File: config.mk
export PLATFORM = ihp-sg13g2
export DESIGN_NAME = data_mem_arbiter
export DESIGN_NICKNAME = d
export VERILOG_FILES = /design/src/rtl/data_mem_arbiter.sv
export SDC_FILE = /design/constraint.sdc
export NUM_CORES = 1
export LEC_CHECK = 0
export ABC_AREA = 0
export BUFFER_PORTS_ARGS = -buffer_cell sg13g2_buf_2
export CELL_PAD_IN_SITES_DETAIL_PLACEMENT = 0
export CELL_PAD_IN_SITES_GLOBAL_PLACEMENT = 1
export CORE_MARGIN = 24
export CORE_UTILIZATION = 38
export CTS_BUF_LIST = sg13g2_buf_4 sg13g2_buf_8
export DETAILED_ROUTE_END_ITERATION = 16
export PLACE_DENSITY = 0.8
export REMOVE_ABC_BUFFERS = 1
export SYNTH_ARGS = -nofsm -noshare
export SYNTH_HDL_FRONTEND = slang
export SYNTH_SLANG_ARGS = --single-unit
File: constraint.sdc
create_clock -name clk -period 1.2 [get_ports clk]
set_clock_uncertainty 0.1 [all_clocks]
set_input_delay 0.12 -clock clk [delete_from_list [all_inputs] [get_ports clk]]
set_output_delay 0.12 -clock clk [all_outputs]
set_load 0.1 [all_outputs]
File: src/rtl/data_mem_arbiter.sv
// Round-robin arbiter/sequencer between two load/store masters and the shared
// data-memory/UART register port; UART-register writes wait out uart_busy.
module data_mem_arbiter #(
    parameter int unsigned ADDR_W   = 32,
    parameter int unsigned DATA_W   = 32,
    parameter int unsigned UART_BIT = 8
) (
    input  logic              clk,
    input  logic              reset,
    input  logic              m0_req,
    input  logic              m0_we,
    input  logic [ADDR_W-1:0] m0_addr,
    input  logic [DATA_W-1:0] m0_wd,
    output logic              m0_gnt,
    output logic              m0_rvalid,
    input  logic              m1_req,
    input  logic              m1_we,
    input  logic [ADDR_W-1:0] m1_addr,
    input  logic [DATA_W-1:0] m1_wd,
    output logic              m1_gnt,
    output logic              m1_rvalid,
    output logic [DATA_W-1:0] rdata,
    output logic [ADDR_W-1:0] mem_a,
    output logic [DATA_W-1:0] mem_wd,
    output logic              mem_we,
    input  logic [DATA_W-1:0] mem_rd,
    input  logic              uart_busy,
    output logic              arb_busy
);

    typedef enum logic [1:0] {
        S_IDLE,
        S_ISSUE,
        S_WAIT_UART,
        S_RESP
    } state_e;

    state_e            state_q, state_d;
    logic              last_q, last_d;     // 1 = m1 was granted last
    logic              owner_q, owner_d;
    logic              we_q, we_d;
    logic [ADDR_W-1:0] addr_q, addr_d;
    logic [DATA_W-1:0] wd_q, wd_d;
    logic [DATA_W-1:0] rdata_q, rdata_d;

    logic              uart_sel;

    assign uart_sel = addr_q[UART_BIT];

    always_ff @(posedge clk or negedge reset) begin
        if (!reset) begin
            state_q <= S_IDLE;
            last_q  <= 1'b1;
            owner_q <= 1'b0;
            we_q    <= 1'b0;
            addr_q  <= '0;
            wd_q    <= '0;
            rdata_q <= '0;
        end else begin
            state_q <= state_d;
            last_q  <= last_d;
            owner_q <= owner_d;
            we_q    <= we_d;
            addr_q  <= addr_d;
            wd_q    <= wd_d;
            rdata_q <= rdata_d;
        end
    end

    always_comb begin
        state_d = state_q;
        last_d  = last_q;
        owner_d = owner_q;
        we_d    = we_q;
        addr_d  = addr_q;
        wd_d    = wd_q;
        rdata_d = rdata_q;
        unique case (state_q)
            S_IDLE: begin
                if (m0_req || m1_req) begin
                    // Under contention the master not granted last wins.
                    owner_d = (m0_req && m1_req) ? ~last_q : m1_req;
                    last_d  = owner_d;
                    we_d    = owner_d ? m1_we   : m0_we;
                    addr_d  = owner_d ? m1_addr : m0_addr;
                    wd_d    = owner_d ? m1_wd   : m0_wd;
                    state_d = S_ISSUE;
                end
            end
            S_ISSUE: begin
                if (!we_q) begin
                    rdata_d = mem_rd;
                    state_d = S_RESP;
                end else if (uart_sel && uart_busy) begin
                    state_d = S_WAIT_UART;
                end else begin
                    state_d = S_RESP;
                end
            end
            S_WAIT_UART: begin
                if (!uart_busy) state_d = S_RESP;
            end
            S_RESP: begin
                state_d = S_IDLE;
            end
            default: begin
                state_d = S_IDLE;
            end
        endcase
    end

    assign m0_gnt    = (state_q == S_ISSUE) && !owner_q;
    assign m1_gnt    = (state_q == S_ISSUE) &&  owner_q;
    assign m0_rvalid = (state_q == S_RESP)  && !owner_q;
    assign m1_rvalid = (state_q == S_RESP)  &&  owner_q;
    assign arb_busy  = (state_q != S_IDLE);
    assign mem_we    = we_q && (((state_q == S_ISSUE) && !(uart_sel && uart_busy)) ||
                                ((state_q == S_WAIT_UART) && !uart_busy));
    assign mem_a     = addr_q;
    assign mem_wd    = wd_q;
    assign rdata     = rdata_q;

endmodule

File: ihp-sg13g2_excerpts/config.mk
# Some lines of ihp-sg13g2/config.mk
# The design's config.mk overrides what is set with ?=.
export DONT_USE_CELLS += \
sg13g2_lgcp_1 \
sg13g2_sighold \
sg13g2_slgcp_1 \
sg13g2_dfrbp_2
export IO_PLACER_V ?= Metal2
export IO_PLACER_H ?= Metal3
export MIN_ROUTING_LAYER    ?= Metal2
export MAX_ROUTING_LAYER    ?= Metal5
File: ihp-sg13g2_excerpts/tech.lef
# Some lines of ihp-sg13g2/lef/sg13g2_tech.lef
LAYER Metal2
  TYPE ROUTING ;
  DIRECTION VERTICAL ;
  PITCH 0.48 ;
  WIDTH 0.20 ;
END Metal2
LAYER Metal3
  TYPE ROUTING ;
  DIRECTION HORIZONTAL ;
  PITCH 0.42 ;
  WIDTH 0.20 ;
END Metal3
LAYER Metal4
  TYPE ROUTING ;
  DIRECTION VERTICAL ;
  PITCH 0.48 ;
  WIDTH 0.20 ;
END Metal4
LAYER Metal5
  TYPE ROUTING ;
  DIRECTION HORIZONTAL ;
  PITCH 0.42 ;
  WIDTH 0.20 ;
END Metal5
# Some lines of ihp-sg13g2/lef/sg13g2_stdcell.lef
SITE CoreSite
  CLASS CORE ;
  SIZE 0.48 BY 3.78 ;
END CoreSite
File: ihp-sg13g2_excerpts/setRC.tcl
# Some lines of ihp-sg13g2/setRC.tcl
# Resistance in kohm and capacitance in pF, per um of wire. Final timing uses extracted values instead.
set_layer_rc -layer Metal2 -resistance 2.53519E-03 -capacitance 1.69121E-04
set_layer_rc -layer Metal3 -resistance 1.54329E-03 -capacitance 1.82832E-04
set_layer_rc -layer Metal4 -resistance 6.31424E-04 -capacitance 1.66454E-04
set_layer_rc -layer Metal5 -resistance 6.84051E-04 -capacitance 8.57431E-05
set_wire_rc -signal -resistance 2.07259E-03 -capacitance 1.73072E-04
set_wire_rc -clock -resistance 2.48603E-03 -capacitance 1.44812E-04
File: ihp-sg13g2_excerpts/cells.lib
/* An excerpt, not the whole library; the values are those that the flow read. Cells: for some kinds
   of gate, the type with the most instances after synthesis of the first run. Some cells of the
   worst setup path after synthesis of the first run are included. Some of that path's arcs have
   their delay table, in full. Of an arc's conditions, only those that set its delay on the path are
   kept. Other cells, attributes and tables are omitted. */
/* ihp-sg13g2/lib/sg13g2_stdcell_typ_1p20V_25C.lib */
library (sg13g2_stdcell_typ_1p20V_25C) {
  delay_model : table_lookup;
  capacitive_load_unit (1,pf);
  leakage_power_unit : "1pW";
  time_unit : "1ns";
  voltage_unit : "1V";
  nom_temperature : 25;
  nom_voltage : 1.2;
  operating_conditions (sg13g2_stdcell_typ_1p20V_25C) {
    process : 1;
    temperature : 25;
    voltage : 1.2;
  }
  lu_table_template (TIMING_DELAY_7x7ds1) {
    variable_1 : input_net_transition;
    variable_2 : total_output_net_capacitance;
  }
  cell (sg13g2_a22oi_1) {
    area : 10.8486;
    pin (Y) {
      direction : "output";
      function : "!((A1*A2)+(B1*B2))";
      timing () {
        related_pin : "B1";
        timing_sense : negative_unate;
        timing_type : combinational;
        when : "(A1 * !A2)";
        cell_fall (TIMING_DELAY_7x7ds1) {
          index_1 ("0.0186, 0.0966, 0.174, 0.3294, 0.6408, 1.263, 2.5074");
          index_2 ("0.001, 0.0234, 0.039, 0.0648, 0.108, 0.18, 0.3");
          values ( \
            "0.0392895, 0.132523, 0.196442, 0.30198, 0.478713, 0.772767, 1.26256", \
            "0.0650739, 0.169775, 0.234439, 0.340291, 0.517098, 0.811561, 1.30114", \
            "0.0807496, 0.201356, 0.269038, 0.376183, 0.553323, 0.847641, 1.33809", \
            "0.101953, 0.253105, 0.329126, 0.443632, 0.624518, 0.919581, 1.40981", \
            "0.129183, 0.333669, 0.427206, 0.559187, 0.756708, 1.06264, 1.55541", \
            "0.164868, 0.452975, 0.575339, 0.742205, 0.976654, 1.3183, 1.8381", \
            "0.213162, 0.613124, 0.787726, 1.0131, 1.31454, 1.73101, 2.32556" \
          );
        }
      }
    }
    pin (A1) {
      direction : "input";
      capacitance : 0.00310361;
    }
    pin (A2) {
      direction : "input";
      capacitance : 0.00309569;
    }
    pin (B1) {
      direction : "input";
      capacitance : 0.00303787;
    }
    pin (B2) {
      direction : "input";
      capacitance : 0.00301539;
    }
  }
  cell (sg13g2_dfrbpq_1) {
    area : 48.9888;
    cell_leakage_power : 510.516;
    pin (Q) {
      direction : "output";
      function : "IQ";
    }
    pin (CLK) {
      direction : "input";
      capacitance : 0.00276968;
    }
    pin (D) {
      direction : "input";
      capacitance : 0.00141962;
    }
    pin (RESET_B) {
      direction : "input";
      capacitance : 0.00508666;
    }
    ff (IQ,IQN) {
      clear : "RESET_B'";
      clocked_on : "CLK";
      next_state : "D";
    }
  }
  cell (sg13g2_nand2_1) {
    area : 7.2576;
    pin (Y) {
      direction : "output";
      function : "!(A*B)";
      timing () {
        related_pin : "B";
        timing_sense : negative_unate;
        timing_type : combinational;
        cell_rise (TIMING_DELAY_7x7ds1) {
          index_1 ("0.0186, 0.0966, 0.174, 0.3294, 0.6408, 1.263, 2.5074");
          index_2 ("0.001, 0.0234, 0.039, 0.0648, 0.108, 0.18, 0.3");
          values ( \
            "0.0264791, 0.090237, 0.133536, 0.204924, 0.324401, 0.523744, 0.855106", \
            "0.0522366, 0.133473, 0.178013, 0.249646, 0.36911, 0.568743, 0.899858", \
            "0.0659379, 0.1681, 0.217453, 0.29175, 0.411651, 0.610547, 0.942475", \
            "0.0840519, 0.222351, 0.284003, 0.369849, 0.497313, 0.699015, 1.03054", \
            "0.106256, 0.301444, 0.384298, 0.495999, 0.649235, 0.869541, 1.20945", \
            "0.131124, 0.403961, 0.522651, 0.673976, 0.877915, 1.15026, 1.53505", \
            "0.154918, 0.530652, 0.699457, 0.919187, 1.20134, 1.57142, 2.06205" \
          );
        }
      }
    }
    pin (A) {
      direction : "input";
      capacitance : 0.00288593;
    }
    pin (B) {
      direction : "input";
      capacitance : 0.00297812;
    }
  }
  cell (sg13g2_nand4_1) {
    area : 10.8864;
    cell_leakage_power : 91.5718;
    pin (Y) {
      direction : "output";
      function : "!(A*B*C*D)";
    }
    pin (A) {
      direction : "input";
      capacitance : 0.00287103;
    }
    pin (B) {
      direction : "input";
      capacitance : 0.00301034;
    }
    pin (C) {
      direction : "input";
      capacitance : 0.00302907;
    }
    pin (D) {
      direction : "input";
      capacitance : 0.00299934;
    }
  }
  cell (sg13g2_o21ai_1) {
    area : 9.072;
    cell_leakage_power : 126.64;
    pin (Y) {
      direction : "output";
      function : "!((A1+A2)*B1)";
    }
    pin (A1) {
      direction : "input";
      capacitance : 0.00337155;
    }
    pin (A2) {
      direction : "input";
      capacitance : 0.0033406;
    }
    pin (B1) {
      direction : "input";
      capacitance : 0.00320963;
    }
  }
}
Cells and area after synthesis of the first run, for the excerpt's cell types:

Instances and area
* nand4_1: count 130, area 1415.2 sq um
* dfrbpq_1: count 101, area 4947.9 sq um
* o21ai_1: count 68, area 616.9 sq um
* nand2_1: count 4, area 29.0 sq um
* a22oi_1: count 2, area 21.7 sq um
* types not in the excerpt (18): count 182, area 2273.4 sq um
* all cells: count 487, area 9304.2 sq um

Slew, load and delay along the worst setup path after synthesis of the first run:

OpenSTA, ideal clock, no wires.

* kind: register -> output
* launch clock arrival: 0.0000 ns

Arcs
* dfrbpq_1: timing arc CLK->Q, transitions rise->fall, slew at the input 0.0000 ns, output load 0.1084 pF, cell delay 0.3884 ns
* nand2_1: timing arc B->Y, transitions fall->rise, slew at the input 0.3326 ns, output load 0.0032 pF, cell delay 0.0978 ns
* a22oi_1: timing arc B1->Y, transitions rise->fall, slew at the input 0.0781 ns, output load 0.0028 pF, cell delay 0.0674 ns
* nor2b_1: timing arc A->Y, transitions fall->rise, slew at the input 0.0559 ns, output load 0.1000 pF, cell delay 0.6264 ns

* arrival time: 1.1800 ns
* required time: 0.9800 ns
* path slack: -0.2000 ns

==> flow_summary.ini, run 1 <==
[detailed_routing]
drtIter0Drc = 392
post-route-drc-count = 0
wl_mm = 33.1
detail-route-antenna-nets = 0
first_pass_iters = 6
vias = 6107
drt-vias-per-instance = 6.16
avgRoutedWirePerCell_um = 33.4

[placed_design]
hpwlAfterDp_mm = 24.4
gp_congestion = 0.629
placed_area_mm2 = 0.0122
portBuffers = 268
dp_slack_ps = 28.3

[worst_setup_path]
cp_slowest_cell = dfrbpq_2
endpoint = mem_a[29]
critPathLaunchType = flop
cpLargestDelayFamily = buffers and inverters
critPathKind = reg -> reg
r2r_slack_ps = 40
end_kind = flop
path_depth = 7
path_buf_inv = 4
path_cells = nor2_2 > buf_2 > buf_8 > buf_4 > buf_4 > nand4_1 > nand3_1
reg2reg_to = mem_a[29]
ff2ff_path_depth = 7
worst-path-max-fanout = 8
critPathMaxStageDelay_ps = 210
crit_start = state_q[0]
cpMostUsedCell = buf_4
cp.arrival_ps = 1160
required_ps = 1200
r2r_start = state_q[0]

[finish]
syn_to_final_growth_pct = 61.5
nFillCells = 1107
nets = 1149
fin_area_mm2 = 0.0150
antenna_cells = 0
drive_gt1_share_pct = 38.0

[clocking]
path_clk_slew_ps = 30
clock_sink_count = 101
clk_path_buf_depth = 2
h-tree-depth = 4
clock_latency_ps = 220
root_buffer = buf_8
cts_tree = done
cts_buffers = 17

[floorplan]
n_tap_cell = 0
start_util_pct = 39.4
ios = 269
die_x_um = 204
rows = 40
dieArea_mm2 = 0.0418
coreArea_mm2 = 0.0236
die_h_um = 204

[sta]
period_share_pct = 97.1
max_slew.worst_pin.slew_ps = 244
hold_viol_final = 0
setup_violations = 0
timing.slew.headroom_pct = 90.3
setup_ws_ps = 35.4
drv_fanout = 1
slew_violations = 0
layout_min_cycle_time_ps = 1160
fmax_mhz = 859
rsz0062_at_grt = true

[synthesis]
synth-seq-cells = 101
syn_area_mm2 = 0.00930
synthXorXnorAreaFrac_pct = 0
synth_cell_types = 23
synth_cells = 487
syn_avg_cell_area_um2 = 19.1
synth_compound_area_share_pct = 6.86
ys_warn_count = 1
ys_seq_area_share_pct = 53.2
synth_comb_area_leader = simple AND/OR/NAND/NOR gates
synthMuxAreaShare_pct = 6.86
synth_simple_gate_area_share_pct = 23.8

[power_and_ir_drop]
power.leakage_nw = 688
max-vdd-ir-drop_mv = 14.7
powerDensity_mw_per_mm2 = 1390

[global_routing]
grt.busiest_layer = Metal2
grt_first_pass_wirelength_mm = 48.4
gr-usage-metal2_pct = 25.1
grt_max_degree = 17
grt_use_total_pct = 10.3
gr-total-overflow = 0
metal3_usage_pct = 16.4
use_metal4_pct = 0.516
antenna_found_initial = 0
grt_pass1_vias = 6281

[status]
outcome = complete, but fails checks
violations = max-fanout violations

[run]
maxCapViolations = 0

[hold_path]
hold_path.class = in -> reg
## cell usage after synthesis, drive strengths merged
cell | instances | area share (%)
nand4 | 130 | 15
dfrbpq | 101 | 53
o21ai | 68 | 6.6
nand3 | 67 | 6.5
buf | 65 | 9.2
mux2 | 32 | 6.9
nand2 | 5 | 0.43
nor2 | 5 | 0.47
nor2b | 3 | 0.29
a22oi | 2 | 0.23
and2 | 2 | 0.20
and3 | 2 | 0.27
inv | 2 | 0.18
nand2b | 2 | 0.25
or2 | 1 | 0.098
## cell type report
class	count	area (µm²)	area share [%]
Clock buffer	17	401	2.67
Inverter	2	23.6	0.157
Timing Repair Buffer	541	6090	40.6
Sequential cell	101	4950	33.0
Clock inverter	11	59.9	0.399
Multi-Input combinational cell	319	3490	23.3
## flip-flops by register name, summed over array words and instances (netlist names)
name / cells
owner_q: 1
rdata: 32
mem_a: 32
we_q: 1
mem_wd: 32
state_q: 2
last_q: 1
## worst register-to-register path, stage by stage, from the launching register on
cell and delay [ps]:
dfrbpq_2 210, nor2_2 100, buf_2 110, buf_8 90, buf_4 110, buf_4 110
nand4_1 130, nand3_1 90
## what timing repair did
item / 4_1_cts / 5_1_grt
pin swaps: 1 / 7
hold buffers: 130 / 1
resized for setup: 7 / 12
setup buffers: 1 / 14
setup endpoints to repair: 3 / 40
hold endpoints to repair: 90 / 1
## layer usage
layer   routed length [µm]  vias up
Metal2               16400     2911
Metal5                   0        -
Metal3               15000      251
Metal1                   -     2945
Metal4                1710        0
## placed cells by master, fill, tap and decap left out, drive strengths merged
| cell | instances |
|---|---|
| a22oi | 2 |
| and2 | 2 |
| and3 | 2 |
| buf | 427 |
| dfrbpq | 101 |
| dlygate4sd3 | 131 |
| inv | 13 |
| mux2 | 32 |
| nand2 | 5 |
| nand2b | 2 |
| nand3 | 67 |
| nand4 | 130 |
| nor2 | 5 |
| nor2b | 3 |
| o21ai | 68 |
| or2 | 1 |
## worst min path at each step
stage,slack [ps],to,startpoint,depth (start not counted)
after global placement,210,last_q,last_q,2
after CTS,0.2,mem_wd[19],m1_wd[19],3
after floorplan,120,last_q,reset,0
final,7,mem_a[15],m0_addr[15],3
after detailed placement,210,last_q,last_q,2
after global routing,3,mem_a[26],m0_addr[26],3
## power breakdown
group / switching, mW / internal [mW] / total (mW)
Sequential: 0.635 / 6.86 / 7.49
Combinational: 8.17 / 3.35 / 11.5
Clock: 0.850 / 1.06 / 1.91
## through the flow
| step | power (mW) | utilization, % | setup TNS, ps | hold slack (ps) | instances |
|---|---|---|---|---|---|
| 2_1_floorplan | 15.1 | - | -117280 | 117 | 422 |
| 3_3_place_gp | 18.2 | 51.7 | 0 | 206 | 816 |
| 3_5_place_dp | 18.3 | 51.7 | 0 | 209 | 817 |
| 4_1_cts | 20.6 | 62.9 | -2.33 | 0.161 | 976 |
| 5_1_grt | 21.7 | 63.7 | -19.5 | 3.08 | 991 |
| 6_report | 20.9 | 63.7 | 0 | 7.03 | 991 |
## cells by family after synthesis
group,count (synthesis)
AOI/OAI and AO/OA,70
buffers and inverters,67
DFF,101
muxes,32
and+or+nand+nor,217
No activity file was read; power rests on OpenSTA's default activity.
==> inputs of run 2 (changes only) <==
- ABC_AREA: 0 -> 1
- PLACE_DENSITY: 0.8 -> 0.81
==> run 2 against run 1 <==
The flow still finishes with violations (max-fanout violations). Core utilization is 0.39 points lower. Non-clock buffer count down 19. Fmax increased by 0.37%. Clock power about the same. Die area is 2.2% lower. Sequential share of layout area is 0.60 points higher.
==> flow_summary.ini, run 2 <==
[status]
outcome = complete, but fails checks
violations = max-fanout violations

[synthesis]
synthXorXnorAreaFrac_pct = 0
synthMuxAreaShare_pct = 6.43
syn_avg_cell_area_um2 = 19.0
synth_top_area_share_pct = 54.8
syn_area_mm2 = 0.00903
synthTopCellsByCount = nand3_1, dfrbpq_1, nand4_1
ys_warn_count = 1
synth-seq-cells = 101
ys.flop_type = dfrbpq_1
synth_simple_gate_area_share_pct = 29.5
synth_cells = 475
synth_comb_area_leader = simple AND/OR/NAND/NOR gates
ys_seq_area_share_pct = 54.8
synth_area_leaders = dfrbpq_1, nand3_1, nand4_1
synth_cell_types = 21
synth_top_cell_by_area = dfrbpq_1
synth.most_common_cell = nand3_1
synth_compound_area_share_pct = 0.402

[floorplan]
rows = 40
start_util_pct = 38.8
dieArea_mm2 = 0.0409
die_x_um = 202
n_tap_cell = 0
coreArea_mm2 = 0.0233
die_h_um = 202
ios = 269

[worst_setup_path]
reg2reg_to = mem_wd[22]
r2r_start = state_q[0]
r2r_slack_ps = 90
worst-path-max-fanout = 4
critPathLaunchType = flop
critPathKind = reg -> out
end_kind = output port
cp.arrival_ps = 940
ff2ff_path_depth = 8
required_ps = 980

[detailed_routing]
avgRoutedWirePerCell_um = 32.9
vias = 5716
wl_mm = 32.1
drtIter0Drc = 404
post-route-drc-count = 0
drt-vias-per-instance = 5.86
first_pass_iters = 5
detail-route-antenna-nets = 0

[finish]
fin_area_mm2 = 0.0147
regArea_mm2 = 0.00495
final_common_cell = buf_2
multi_input_area_mm2 = 0.00329
nFillCells = 1105
syn_to_final_growth_pct = 63.3
nets = 1134
drive_gt1_share_pct = 37.6
antenna_cells = 0
final_cell_mix = buf_2, dlygate4sd3_1, nand3_1
final_cells = 976

[power_and_ir_drop]
finalPower_mw = 20.5
power.leakage_nw = 686
powerDensity_mw_per_mm2 = 1390
max-vdd-ir-drop_mv = 13.7

[placed_design]
hpwlAfterDp_mm = 22.9
placed_area_mm2 = 0.0118
dp_cells = 799
gp_congestion = 0.621
portBuffers = 268

[global_routing]
grt_first_pass_wirelength_mm = 47.1
gr-total-overflow = 0
grt_pass1_vias = 5984
grt_max_degree = 17
grt_use_total_pct = 10.3
antenna_found_initial = 0

[sta]
rsz0062_at_grt = true
setup_violations = 0
fmax_mhz = 862
timing.slew.headroom_pct = 90.2
layout_min_cycle_time_ps = 1160
period_share_pct = 96.7
holdWs_ps = 10.8
drv_fanout = 1
slew_violations = 0
hold_viol_final = 0
max_slew.worst_pin.slew_ps = 246

[clocking]
clk_path_buf_depth = 2
root_buffer = buf_8
h-tree-depth = 4
cts_tree = done
cts_buffers = 17
clock_sink_count = 101
path_clk_slew_ps = 30
clock_latency_ps = 230

[hold_path]
holdPathEnd = mem_a[2]
hold_path.class = in -> reg
min_from = m1_addr[2]
hold_path_depth = 3

[run]
maxCapViolations = 0
-- run 2: kinds of logic after synthesis --
group / after synthesis
simple gates: 283
buf+inv: 55
flops: 101
compound gates: 4
mux: 32
-- run 2: where the power goes --
| part | internal, mW | total, mW | switching, mW |
|---|---|---|---|
| logic | 2.98 | 11.0 | 8.02 |
| clock network | 1.06 | 1.93 | 0.870 |
| registers | 6.89 | 7.57 | 0.686 |
| total | 10.9 | 20.5 | 9.58 |
-- run 2: repair_timing --
| item | in CTS | in global routing |
|---|---|---|
| endpoints found under the setup margin | 5 | 25 |
| setup buffers | 0 | 1 |
| hold buffers | 147 | 1 |
| resized for setup | 8 | 14 |
| hold endpoints to repair | 97 | 1 |
| pin swaps | 0 | 2 |
-- run 2: stage by stage --
stage	TNS [ps]	utilization (%)	worst slack [ps]
3_3_place_gp	0	50.4	100
3_5_place_dp	0	50.4	67.7
2_1_floorplan	-79620	-	-888
6_report	0	63.3	39.6
4_1_cts	0	62.9	11.0
5_1_grt	-66.6	63.3	-39.7
-- run 2: worst max-delay path by stage --
| stage | start | end | cells past startpoint |
|---|---|---|---|
| global placement | state_q[0] | rdata[22] | 5 |
| CTS | state_q[0] | mem_we | 6 |
| global route | state_q[0] | mem_we | 6 |
| finish | state_q[0] | mem_we | 6 |
| floorplan | state_q[0] | owner_q | 5 |
| detailed placement | state_q[1] | mem_a[24] | 6 |
-- run 2: cell type report --
class / instances / area share (%)
multi-input cells: 319 / 22.3
clock buffers: 17 / 2.72
clock inverters: 11 / 0.406
flip-flops and latches: 101 / 33.6
inverters: 6 / 0.357
repair buffers: 522 / 40.6
-- run 2: worst max-delay path: stages (launching register included) --
cell      delay (ps)
dfrbpq_2         220
buf_8             90
nand2_2           60
a21oi_2           70
nor2_1            60
nor2_2            70
buf_8            120
-- run 2: per-layer routing --
metal   part of all wire (%)  routed length (µm)  vias to the layer above  track usage, %
Metal5                     0                   0                        -               0
Metal4                   4.9                1560                        0           0.821
Metal3                    45               14400                      220            16.5
Metal2                    50               16200                     2702            25.0
Metal1                     -                   -                     2794               -
==> inputs of run 3 (changes only) <==
- PLACE_DENSITY: 0.81 -> 0.89
==> run 3 against run 2 <==
The run ends with negative hold slack, max-fanout violations unresolved. Global-route usage is 0.22 points lower. Critical endpoint is now m0_rvalid. Sequential power is 0.7% higher. Non-clock buffer count is 17 lower. Core utilization is 1.6 points lower. Critical path type unchanged. Combinational power hardly changed. Worst setup slack better by 49 ps. Final cell count is 1.7% lower. Power is 1.2% lower. Worst hold slack worse by 16 ps. Die area stayed put.
==> flow_summary.ini, run 3 (synthesis gave the netlist of run 2 again) <==
[power_and_ir_drop]
power.leakage_nw = 700
powerDensity_mw_per_mm2 = 1410
max-vdd-ir-drop_mv = 22.1
finalPower_mw = 20.3

[floorplan]
die_x_um = 202
die_h_um = 202
n_tap_cell = 0
rows = 40
ios = 269
start_util_pct = 38.8
coreArea_mm2 = 0.0233
dieArea_mm2 = 0.0409

[clocking]
cts_buffers = 17
clock_latency_ps = 230
path_clk_slew_ps = 30
cts_tree = done
clock_sink_count = 101
clk_path_buf_depth = 2
cts_setup_buffers = 0
h-tree-depth = 4
root_buffer = buf_8

[worst_setup_path]
required_ps = 980
critPathKind = reg -> out
cp.arrival_ps = 890
end_kind = output port
path_cells = nand2_1 > nor2_1 > buf_2
ff2ff_path_depth = 5
cp_slowest_cell = buf_2
path_depth = 3
path_buf_inv = 1
critPathMaxStageDelay_ps = 240
worst-path-max-fanout = 6
critPathLaunchType = flop
cpLargestDelayFamily = buffers and inverters

[sta]
period_share_pct = 92.6
rsz0062_at_grt = false
slew_violations = 0
finalSetupTns_ps = 0
max_slew.worst_pin.slew_ps = 236
fmax_mhz = 900
holdWs_ps = -5.38
setup_violations = 0
hold_viol_final = 1
layout_min_cycle_time_ps = 1110
timing.slew.headroom_pct = 90.6
drv_fanout = 1

[detailed_routing]
metal3WireLength_mm = 14.7
detail-route-antenna-nets = 0
first_pass_iters = 4
drtIter0Drc = 366
post-route-drc-count = 0
dr_wl_metal4_mm = 1.13
wl_mm = 31.7
wl_metal2_mm = 15.9
drt-vias-per-instance = 5.89
vias = 5648
avgRoutedWirePerCell_um = 33.0

[global_routing]
antenna_found_initial = 0
grt_first_pass_wirelength_mm = 46.3
grt_max_degree = 17
grt_pass1_vias = 5938
gr-total-overflow = 0
grt_use_total_pct = 10.1

[finish]
final_cell_mix = buf_2, dlygate4sd3_1, nand3_1
fin_area_mm2 = 0.0144
antenna_cells = 0
final_common_cell = buf_2
nets = 1117
syn_to_final_growth_pct = 59.2
drive_gt1_share_pct = 38.1

[placed_design]
portBuffers = 268
hpwlAfterDp_mm = 22.9
gp_congestion = 0.634
placed_area_mm2 = 0.0117

[status]
outcome = complete, but fails checks
violations = negative hold slack, max-fanout violations

[hold_path]
hold_path.class = in -> reg
hold_path_depth = 3

[run]
maxCapViolations = 0
==> run 3: timing repair <==
| item | CTS | global route |
|---|---|---|
| gates resized for setup | 5 | 10 |
| endpoints found under the setup margin | 3 | 35 |
| hold buffers | 133 | 2 |
| pin swaps | 0 | 0 |
| endpoints found under the hold margin | 93 | 2 |
==> run 3: final timing paths <==
path / start / end / slack, ps
worst max register to register: state_q[1] / rdata[30] / 90
max in group asynchronous: reset / rdata[1] / 510
worst max-delay path: state_q[0] / m0_rvalid / 90
worst min-delay path: m0_wd[19] / mem_wd[19] / -5
min in group asynchronous: reset / mem_a[19] / 130
worst min register to register: last_q / last_q / 220
==> run 3: worst register-to-register path, stage delays in order, from the launching register on <==
cell and delay, ps:
dfrbpq_2 210, inv_2 60, nand3_1 70, buf_4 140, buf_1 200, mux2_1 220
==> run 3: metal layers <==
layer	global-route usage, %	share of wire, %	vias to the layer above
Metal1	-	-	2754
Metal2	24.6	50	2673
Metal3	16.4	46	221
Metal4	0.288	3.6	0
Metal5	0	0	-
==> run 3: final cells by class <==
class | count | area [µm²]
Multi-Input combinational cell | 319 | 3290
Timing Repair Buffer | 505 | 5620
Clock buffer | 17 | 401
Fill cell | 1126 | 8910
Sequential cell | 101 | 4950
Inverter | 6 | 52.6
Clock inverter | 11 | 59.9
==> run 3: power by group <==
| part | total [mW] | switching, mW | internal (mW) |
|---|---|---|---|
| logic | 10.7 | 7.95 | 2.79 |
| registers | 7.62 | 0.723 | 6.89 |
| clock network | 1.92 | 0.859 | 1.06 |
==> run 3: stage by stage <==
| stage | worst slack (ps) | util (%) | std cells |
|---|---|---|---|
| final | 88.7 | 61.7 | 959 |
| after CTS | 14.0 | 61.5 | 957 |
| after detailed placement | 65.0 | 50.1 | 796 |
| after global placement | 91.6 | 50.1 | 796 |
| after global routing | 1.58 | 61.7 | 959 |
| after floorplan | -888 | - | 426 |
